$ cat src/rtl/sb_pkg.sv
// Shared definitions for the store buffer drain controller: FSM encoding,
// the store entry record and default sizing constants.
package sb_pkg;

  localparam int SB_DEPTH_DEF  = 4;
  localparam int SB_ADDR_W_DEF = 32;
  localparam int SB_DATA_W_DEF = 32;
  localparam int SB_STRB_W_DEF = SB_DATA_W_DEF / 8;

  // Drain FSM: IDLE waits for work, ISSUE presents the head entry,
  // WAIT_ACK holds the single outstanding write until memory completes it.
  typedef enum logic [1:0] {
    SB_IDLE     = 2'd0,
    SB_ISSUE    = 2'd1,
    SB_WAIT_ACK = 2'd2
  } sb_state_e;

  // One buffered store at the default widths.
  typedef struct packed {
    logic [SB_ADDR_W_DEF-1:0] addr;
    logic [SB_DATA_W_DEF-1:0] data;
    logic [SB_STRB_W_DEF-1:0] strb;
  } sb_entry_t;

endpackage

$ cat src/rtl/storebuffer_fifo.sv
// In-order store FIFO: storage, wrap-bit pointers, full/count and the head
// read port. With STOREBUFFER_LOAD_HAZARD_EN defined it also exposes every
// slot's address/strobe and a per-slot valid mask for load probing.
module storebuffer_fifo
  import sb_pkg::*;
#(
  parameter int DEPTH  = SB_DEPTH_DEF,
  parameter int ADDR_W = SB_ADDR_W_DEF,
  parameter int DATA_W = SB_DATA_W_DEF,
  parameter int STRB_W = DATA_W / 8,
  parameter int CW     = $clog2(DEPTH) + 1
) (
  input  logic              clk,
  input  logic              resetn,
  input  logic              push_i,
  input  logic [ADDR_W-1:0] push_addr_i,
  input  logic [DATA_W-1:0] push_data_i,
  input  logic [STRB_W-1:0] push_strb_i,
  input  logic              pop_i,
  output logic              full_o,
  output logic [CW-1:0]     count_o,
  output logic [ADDR_W-1:0] head_addr_o,
  output logic [DATA_W-1:0] head_data_o,
  output logic [STRB_W-1:0] head_strb_o
`ifdef STOREBUFFER_LOAD_HAZARD_EN
  ,
  output logic [ADDR_W-1:0] ent_addr_o [DEPTH],
  output logic [STRB_W-1:0] ent_strb_o [DEPTH],
  output logic [DEPTH-1:0]  ent_valid_o
`endif
);

  localparam int IW = $clog2(DEPTH);

  logic [IW:0]       head_q, head_d, tail_q, tail_d;
  logic [ADDR_W-1:0] addr_mem [DEPTH];
  logic [DATA_W-1:0] data_mem [DEPTH];
  logic [STRB_W-1:0] strb_mem [DEPTH];

  // Pointer advance: tail on push, head on pop; the extra top bit is the wrap flag.
  always_comb begin
    head_d = head_q;
    tail_d = tail_q;
    if (push_i) tail_d = tail_q + 1'b1;
    if (pop_i)  head_d = head_q + 1'b1;
  end

  // Pointer registers.
  always_ff @(posedge clk) begin
    if (!resetn) begin
      head_q <= '0;
      tail_q <= '0;
    end else begin
      head_q <= head_d;
      tail_q <= tail_d;
    end
  end

  // Entry storage is written at the tail slot on an accepted push.
  always_ff @(posedge clk) begin
    if (push_i) begin
      addr_mem[tail_q[IW-1:0]] <= push_addr_i;
      data_mem[tail_q[IW-1:0]] <= push_data_i;
      strb_mem[tail_q[IW-1:0]] <= push_strb_i;
    end
  end

  assign full_o  = (head_q[IW-1:0] == tail_q[IW-1:0]) && (head_q[IW] != tail_q[IW]);
  assign count_o = tail_q - head_q;

  assign head_addr_o = addr_mem[head_q[IW-1:0]];
  assign head_data_o = data_mem[head_q[IW-1:0]];
  assign head_strb_o = strb_mem[head_q[IW-1:0]];

`ifdef STOREBUFFER_LOAD_HAZARD_EN
  // A slot is live when its distance from the head is below the occupancy.
  for (genvar g = 0; g < DEPTH; g++) begin : g_probe
    logic [IW-1:0] dist;
    assign dist           = IW'(g) - head_q[IW-1:0];
    assign ent_valid_o[g] = ({1'b0, dist} < count_o);
    assign ent_addr_o[g]  = addr_mem[g];
    assign ent_strb_o[g]  = strb_mem[g];
  end
`endif

endmodule

$ cat src/rtl/storebuffer_drain_ctrl.sv
// Store buffer drain controller: queues committed stores and writes them to
// the data memory one at a time (valid/ready request, separate ack pulse).
// Provides fence sequencing with a one-cycle completion pulse.
// Optional load-address hazard probe: define STOREBUFFER_LOAD_HAZARD_EN.
//
// Handshakes: a push is taken on a cycle with push_valid & push_ready; a
// memory request is taken on a cycle with mem_req_valid & mem_req_ready, and
// mem_req_addr/data/strb stay stable while mem_req_valid is held waiting.
// mem_ack is honoured only while the single accepted write is outstanding.
module storebuffer_drain_ctrl
  import sb_pkg::*;
#(
  parameter int DEPTH  = SB_DEPTH_DEF,
  parameter int ADDR_W = SB_ADDR_W_DEF,
  parameter int DATA_W = SB_DATA_W_DEF,
  localparam int STRB_W = DATA_W / 8,
  localparam int CW     = $clog2(DEPTH) + 1
) (
  input  logic              clk,
  input  logic              resetn,
  input  logic              push_valid,
  output logic              push_ready,
  input  logic [ADDR_W-1:0] push_addr,
  input  logic [DATA_W-1:0] push_data,
  input  logic [STRB_W-1:0] push_strb,
  output logic              mem_req_valid,
  input  logic              mem_req_ready,
  output logic [ADDR_W-1:0] mem_req_addr,
  output logic [DATA_W-1:0] mem_req_data,
  output logic [STRB_W-1:0] mem_req_strb,
  input  logic              mem_ack,
  input  logic              fence_req,
  output logic              fence_done,
  output logic              sb_empty,
  output logic [CW-1:0]     sb_count,
  input  logic [ADDR_W-1:0] ld_addr,
  output logic              ld_hit
);

  // state_q is the observable FSM state for checkers.
  sb_state_e state_q, state_d;
  logic      fence_pending_q, fence_pending_d;
  logic      full, push_fire, pop;

`ifdef STOREBUFFER_LOAD_HAZARD_EN
  logic [ADDR_W-1:0] ent_addr  [DEPTH];
  logic [STRB_W-1:0] ent_strb  [DEPTH];
  logic [DEPTH-1:0]  ent_valid;
`endif

  assign push_ready = ~full;
  assign push_fire  = push_valid & ~full;
  assign pop        = (state_q == SB_WAIT_ACK) & mem_ack;

  storebuffer_fifo #(
    .DEPTH (DEPTH),
    .ADDR_W(ADDR_W),
    .DATA_W(DATA_W),
    .STRB_W(STRB_W),
    .CW    (CW)
  ) u_fifo (
    .clk        (clk),
    .resetn     (resetn),
    .push_i     (push_fire),
    .push_addr_i(push_addr),
    .push_data_i(push_data),
    .push_strb_i(push_strb),
    .pop_i      (pop),
    .full_o     (full),
    .count_o    (sb_count),
    .head_addr_o(mem_req_addr),
    .head_data_o(mem_req_data),
    .head_strb_o(mem_req_strb)
`ifdef STOREBUFFER_LOAD_HAZARD_EN
    ,
    .ent_addr_o (ent_addr),
    .ent_strb_o (ent_strb),
    .ent_valid_o(ent_valid)
`endif
  );

  // Drain FSM next state and request valid; the head stays queued until its ack.
  always_comb begin
    state_d       = state_q;
    mem_req_valid = 1'b0;
    case (state_q)
      SB_IDLE: begin
        if (sb_count != '0) state_d = SB_ISSUE;
      end
      SB_ISSUE: begin
        mem_req_valid = 1'b1;
        if (mem_req_ready) state_d = SB_WAIT_ACK;
      end
      SB_WAIT_ACK: begin
        // Entries left after this pop, including a same-cycle push, go straight to ISSUE.
        if (mem_ack) state_d = ((sb_count > CW'(1)) || push_fire) ? SB_ISSUE : SB_IDLE;
      end
      default: state_d = SB_IDLE;
    endcase
  end

  assign sb_empty   = (sb_count == '0) && (state_q == SB_IDLE);
  assign fence_done = fence_pending_q & sb_empty;

  // A fence stays pending until the first fully drained cycle; repeats are absorbed.
  always_comb begin
    fence_pending_d = fence_pending_q | fence_req;
    if (fence_done) fence_pending_d = 1'b0;
  end

  // FSM and fence registers.
  always_ff @(posedge clk) begin
    if (!resetn) begin
      state_q         <= SB_IDLE;
      fence_pending_q <= 1'b0;
    end else begin
      state_q         <= state_d;
      fence_pending_q <= fence_pending_d;
    end
  end

`ifdef STOREBUFFER_LOAD_HAZARD_EN
  localparam int OFF_W = $clog2(STRB_W);

  // Word-granular overlap of the load address against every live store with any byte enabled.
  always_comb begin
    ld_hit = 1'b0;
    for (int i = 0; i < DEPTH; i++) begin
      if (ent_valid[i] && (ent_strb[i] != '0) &&
          ((ent_addr[i] >> OFF_W) == (ld_addr >> OFF_W)))
        ld_hit = 1'b1;
    end
  end
`else
  assign ld_hit = 1'b0;
  logic unused_ld_addr;
  assign unused_ld_addr = &{1'b0, ld_addr};
`endif

endmodule

$ cat config.mk
export PLATFORM = ihp-sg13g2
export DESIGN_NAME = storebuffer_drain_ctrl
export DESIGN_NICKNAME = d
export VERILOG_FILES = /design/src/rtl/sb_pkg.sv /design/src/rtl/storebuffer_fifo.sv /design/src/rtl/storebuffer_drain_ctrl.sv
export SDC_FILE = /design/constraint.sdc
export NUM_CORES = 1
export LEC_CHECK = 0
export BUFFER_PORTS_ARGS = -buffer_cell sg13g2_buf_2
export CELL_PAD_IN_SITES_DETAIL_PLACEMENT = 0
export CELL_PAD_IN_SITES_GLOBAL_PLACEMENT = 1
export CORE_MARGIN = 25
export CORE_UTILIZATION = 30
export CTS_CLUSTER_SIZE = 5
export DETAILED_ROUTE_END_ITERATION = 10
export PLACE_DENSITY_LB_ADDON = 0.1
export SYNTH_ARGS = -nofsm -noshare
export SYNTH_HDL_FRONTEND = slang
export SYNTH_HIERARCHICAL = 1
export SYNTH_SLANG_ARGS = --single-unit
$ cat constraint.sdc
create_clock -name clk -period 2.1 [get_ports clk]
set_clock_uncertainty 0.2 [all_clocks]
set_input_delay 0.21 -clock clk [delete_from_list [all_inputs] [get_ports clk]]
set_output_delay 0.21 -clock clk [all_outputs]
set_load 0.02 [all_outputs]
# After elaboration in Yosys (flattened, before gate mapping)
# Memories as Yosys holds them, arrays and structs flattened. A register that Yosys moved wholly into a read port is not among the register bits.
# Index checks and enable logic that the tools add are counted.
# op_classes
addsub,3
n_lt_le_gt_ge,1
n_eq_ne,7
muxes,14
bitwise_logic,6
reduce_logical,8
# ops
op,count
$mux 2,9
$add 3x1->3 const B,2
$ne 2x2->1 const B,3
$pmux 2 s3,1
$mux 1,4
$and 1x1->1,3
$gt 3x1->1 const B,1
$logic_not 3->1,1
$reduce_and 3->1,1
$reduce_bool 3->1,1
$sub 3x3->3,1
$eq 2x1->1 const B,1
$eq 2x2->1,1
$eq 2x2->1 const B,1
$logic_and 1x1->1,2
$logic_not 2->1,1
$not 1->1,2
$reduce_or 2->1,1
$logic_or 1x1->1,1
$ne 1x1->1,1
$or 1x1->1,1
# word_totals
ff_bits,9
mem_bits_rw,272
inputBits,106
out_inout_bits,76
wordCells,46
mem_count,3
# mem_list
name,depth,word_bits,rd,rd_clocked_by_memory_dff,write_ports,line_no,text
u_fifo.addr_mem,4,32,1,1,1,storebuffer_fifo.sv:36,logic [ADDR_W-1:0] addr_mem [DEPTH];
u_fifo.data_mem,4,32,1,1,1,storebuffer_fifo.sv:37,logic [DATA_W-1:0] data_mem [DEPTH];
u_fifo.strb_mem,4,4,1,1,1,storebuffer_fifo.sv:38,logic [STRB_W-1:0] strb_mem [DEPTH];

# Longest topological paths before layout
# logic_depth
ltp_word,8
ltp_mapped,10
depth_no_buf,6

# Cells and area by module
# The synthesis kept the hierarchy.
# by_module_without_submodules
module,n_inst,cells_each,area_each_um2,seq_area_each_um2
storebuffer_fifo,1,708,22645.5,13716.9
storebuffer_drain_ctrl,1,26,359.3,147.0

# Worst setup path after synthesis
# No wires, ideal clock.
# synth_path
path_kind,reg-to-reg
startpoint,register u_fifo.head_q[0]
endpoint,memory u_fifo/addr_mem[0][0] (netlist bit)
setup_time_ns,0.122
t_arrival_ns,1.398
t_required_ns,1.778
setup_slack_ns,0.380
stages_incl_launch_ff,11
n_path_buf,4
period_less_slack_ns,1.720
path_cell_list,dfrbpq_1 > buf_2 > xor2_1 > nor3_1 > nor2b_1 > inv_1 > nor3_2 > buf_8 > buf_16 > buf_8 > mux2_1
# synth_between
elab_chain_len,6
# synth_rtl
element,line_no,text
from (decl),storebuffer_fifo.sv:35,"logic [IW:0] head_q, head_d, tail_q, tail_d;"
from (signal assigned),storebuffer_fifo.sv:51,head_q <= '0;
from (signal assigned),storebuffer_fifo.sv:54,head_q <= head_d;
$eq 2x2->1,storebuffer_fifo.sv:68,assign full_o = (head_q[IW-1:0] == tail_q[IW-1:0]) && (head_q[IW] != tail_q[IW]);
$logic_and 1x1->1,storebuffer_fifo.sv:68,
via full,storebuffer_drain_ctrl.sv:43,"logic full, push_fire, pop;"
$not 1->1,storebuffer_drain_ctrl.sv:52,assign push_fire = push_valid & ~full;
$and 1x1->1,storebuffer_drain_ctrl.sv:52,
via push_fire,storebuffer_drain_ctrl.sv:43,
$mux 1,storebuffer_fifo.sv:61,if (push_i) begin
$mux 1 (not written as such),storebuffer_fifo.sv:62,addr_mem[tail_q[IW-1:0]] <= push_addr_i;
to (decl),storebuffer_fifo.sv:36,
# The timed path passes the listed nets, and every way through them passes these cells.

# Worst setup path after layout
# layout_path
startpoint,register u_fifo.tail_q[0]
endpoint,output fence_done
# layout_between
elab_chain_len,4
# layout_rtl
element,line_no,text
from (decl),storebuffer_fifo.sv:35,
from (signal assigned),storebuffer_fifo.sv:55,tail_q <= tail_d;
$sub 3x3->3,storebuffer_fifo.sv:69,assign count_o = tail_q - head_q;
$logic_not 3->1,storebuffer_drain_ctrl.sv:102,assign sb_empty = (sb_count == '0) && (state_q == SB_IDLE);
$logic_and 1x1->1,storebuffer_drain_ctrl.sv:102,
$and 1x1->1,storebuffer_drain_ctrl.sv:103,assign fence_done = fence_pending_q & sb_empty;
to (decl),storebuffer_drain_ctrl.sv:33,"output logic fence_done,"
# Every way passes these cells.

==> results.cfg <==
[global_routing]
antenna_found_initial = 0
first_global_vias = 8358
grt_pass1_wl_um = 63600
grt_max_degree = 17
grt_usage_pct = 5.25
grt_overflow_total = 0

[layout]
final_cell_mix = 283 x dfrbpq_1, 283 x tiehi, 272 x mux2_1, 170 x buf_2, 80 x buf_16
num_antenna_cells = 0
final_cell_area_um2 = 31100
final_nets = 1450
final_util_pct = 41.4
area_growth_pct = 35.2
drive_above_1_share_pct = 20.4
nFillCells = 4326

[power_and_ir_drop]
p_leak_nw = 3020
ir_worst_vdd_v = 0.00856
p_per_area_nw_per_um2 = 649

[critical_path]
crit_fanout = 7
path_cells = buf_1, nand2b_2, a21o_1, a22oi_1, nor4_2, and2_1, buf_2
worstPathRequired_ps = 1690
crit_type = reg2out
start_kind = flip-flop
critPathMaxStageDelay_ps = 180
cpLargestDelayFamily = simple AND/OR/NAND/NOR gates
critPathArrivalTime_ps = 1510
slowest_stage = dfrbpq_1
end_kind = primary output
cp.buffers_inverters = 2

[clock_network]
clock_latency_ps = 390
htreeDepth = 4
cts.sinks = 283
clk_pin_slew_ps = 20
cts_tree = built
clk_path_buf_depth = 3
cts_made_buffers = 74
cts-root-buf = buf_8

[logic_synthesis]
ys_warn_count = 4
synth_seq_area_share_pct = 60.3
syn_inst = 734
synth_cell_type_count = 29
syn_area_um2 = 23000
synthFlopType = dfrbpq_1
ys_seq_elements = 283
synth_area_per_cell_um2 = 31.3

[outcome]
violations = fanout limit
outcome = finished with violations

[sta]
rsz0062_at_grt = no
setup-tns-final_ps = 0
hold_viol = 0
timing.final.crit_share_pct = 91.6
setup_viol = 0
worst_pin_slew_ps = 346
report.final.slew_viol_count = 0
fin_crit_ps = 1920
drv_fanout = 1
fin_ws_ps = 177
maxSlewHeadroom_pct = 86.2
fmax_mhz = 520
whs_ps = 74.4

[die]
fp.dieH_um = 327
io-pin-count = 182
start_util_pct = 30.6
coreArea_um2 = 75100
row_count = 72
n_tap_cell = 0
die_x_um = 327
die_area_um2 = 107000

[placed_design]
detailedPlace.worstSlack_ps = 216
io_buffers = 148
dpl-instance-area_um2 = 26200
gp_congestion = 0.505
dp_hpwl_um = 31300

[routing]
drtIter0Drc = 183
wirelength_um = 42600
wire_per_inst_um = 31.5
dr.pass1.iters = 4
vias_per_cell = 5.28
ant_nets = 0
drc = 0
vias = 7128

[job]
cap_violations = 0

[min_path]
hold_path_class = in2reg
## stage by stage
stage / instances / total power [mW]
finish: 1350 / 20.2
global route: 1350 / 21.0
global placement: 1193 / 12.6
CTS: 1349 / 20.4
floorplan: 1015 / 11.8
detailed placement: 1193 / 12.6
## worst min-delay path: stages
cell and delay, ps:
buf_2 60, nor2b_1 80, and2_1 110, xor2_1 100, and2_1 80
## synth_stat cells (all sizes together), types with 2 or more instances
master / n / share of area (%)
dfrbpq: 283 / 60
mux2: 272 / 21
mux4: 68 / 11
buf: 54 / 4.5
and2: 11 / 0.43
xnor2: 6 / 0.38
o21ai: 5 / 0.20
a21oi: 4 / 0.16
inv: 4 / 0.095
xor2: 4 / 0.25
nand3b: 3 / 0.17
nor2b: 3 / 0.12
nor3: 3 / 0.15
nand2: 2 / 0.079
nand2b: 2 / 0.079
nand3: 2 / 0.079
tiehi: 2 / 0.063
## path summary, 6_finish.rpt
path | to | slack, ps | start | cells after the start
min | u_fifo/head_q[0]$_SDFFE_PN0P_ | 70 | mem_ack | 5
max | fence_done | 180 | u_fifo/tail_q[0]$_SDFFE_PN0P_ | 7
min reg2reg | fence_pending_q$_SDFF_PP0_ | 90 | fence_pending_q$_SDFF_PP0_ | 1
max reg2reg | u_fifo/data_mem[0][29]$_DFFE_PP_ | 200 | u_fifo/head_q[0]$_SDFFE_PN0P_ | 9
## flip-flops by register name (all words and copies together), names as in the netlist, named ones only
register         count
u_fifo/data_mem    128
u_fifo/tail_q        3
state_q              2
u_fifo/addr_mem    128
u_fifo/strb_mem     16
u_fifo/head_q        3
fence_pending_q      1
## where the power goes
part | internal, mW | switching, mW
sequential | 9.65 | 0.576
combinational | 1.48 | 0.826
clock | 5.55 | 2.10
## timing repair
item / in CTS / in global routing
endpoints found under the hold margin: 283 / 0
endpoints found under the setup margin: 0 / 10
gates resized for setup: 0 / 4
hold buffers: 74 / 0
setup buffers: 0 / 1
## area by class of cell
cell class | instances | area [um2] | share of cell area (%)
Sequential cell | 283 | 13900 | 44.6
Clock inverter | 1 | 7.26 | 0.0233
Clock buffer | 81 | 3650 | 11.7
Multi-Input combinational cell | 390 | 8080 | 26.0
Tie cell | 284 | 2060 | 6.62
Inverter | 4 | 21.8 | 0.0700
Timing Repair Buffer | 307 | 3430 | 11.0
## kinds of logic after synthesis
family,Yosys count,synth area share (%)
AOI/OAI and AO/OA,11,0.457
xor gates and xnor gates,10,0.631
buffers and inverters,58,4.55
DFF,283,60.3
muxes,340,32.7
other,3,0.0946
and+or+nand+nor,29,1.29
## layer usage
metal,wire length [um],up-vias,global-route usage (%)
Metal3,21000,2,9.57
Metal1,-,3987,-
Metal4,18,0,0
Metal2,21600,3139,11.6
Metal5,0,-,0
Note: power is estimated with default switching activity, not from simulation.
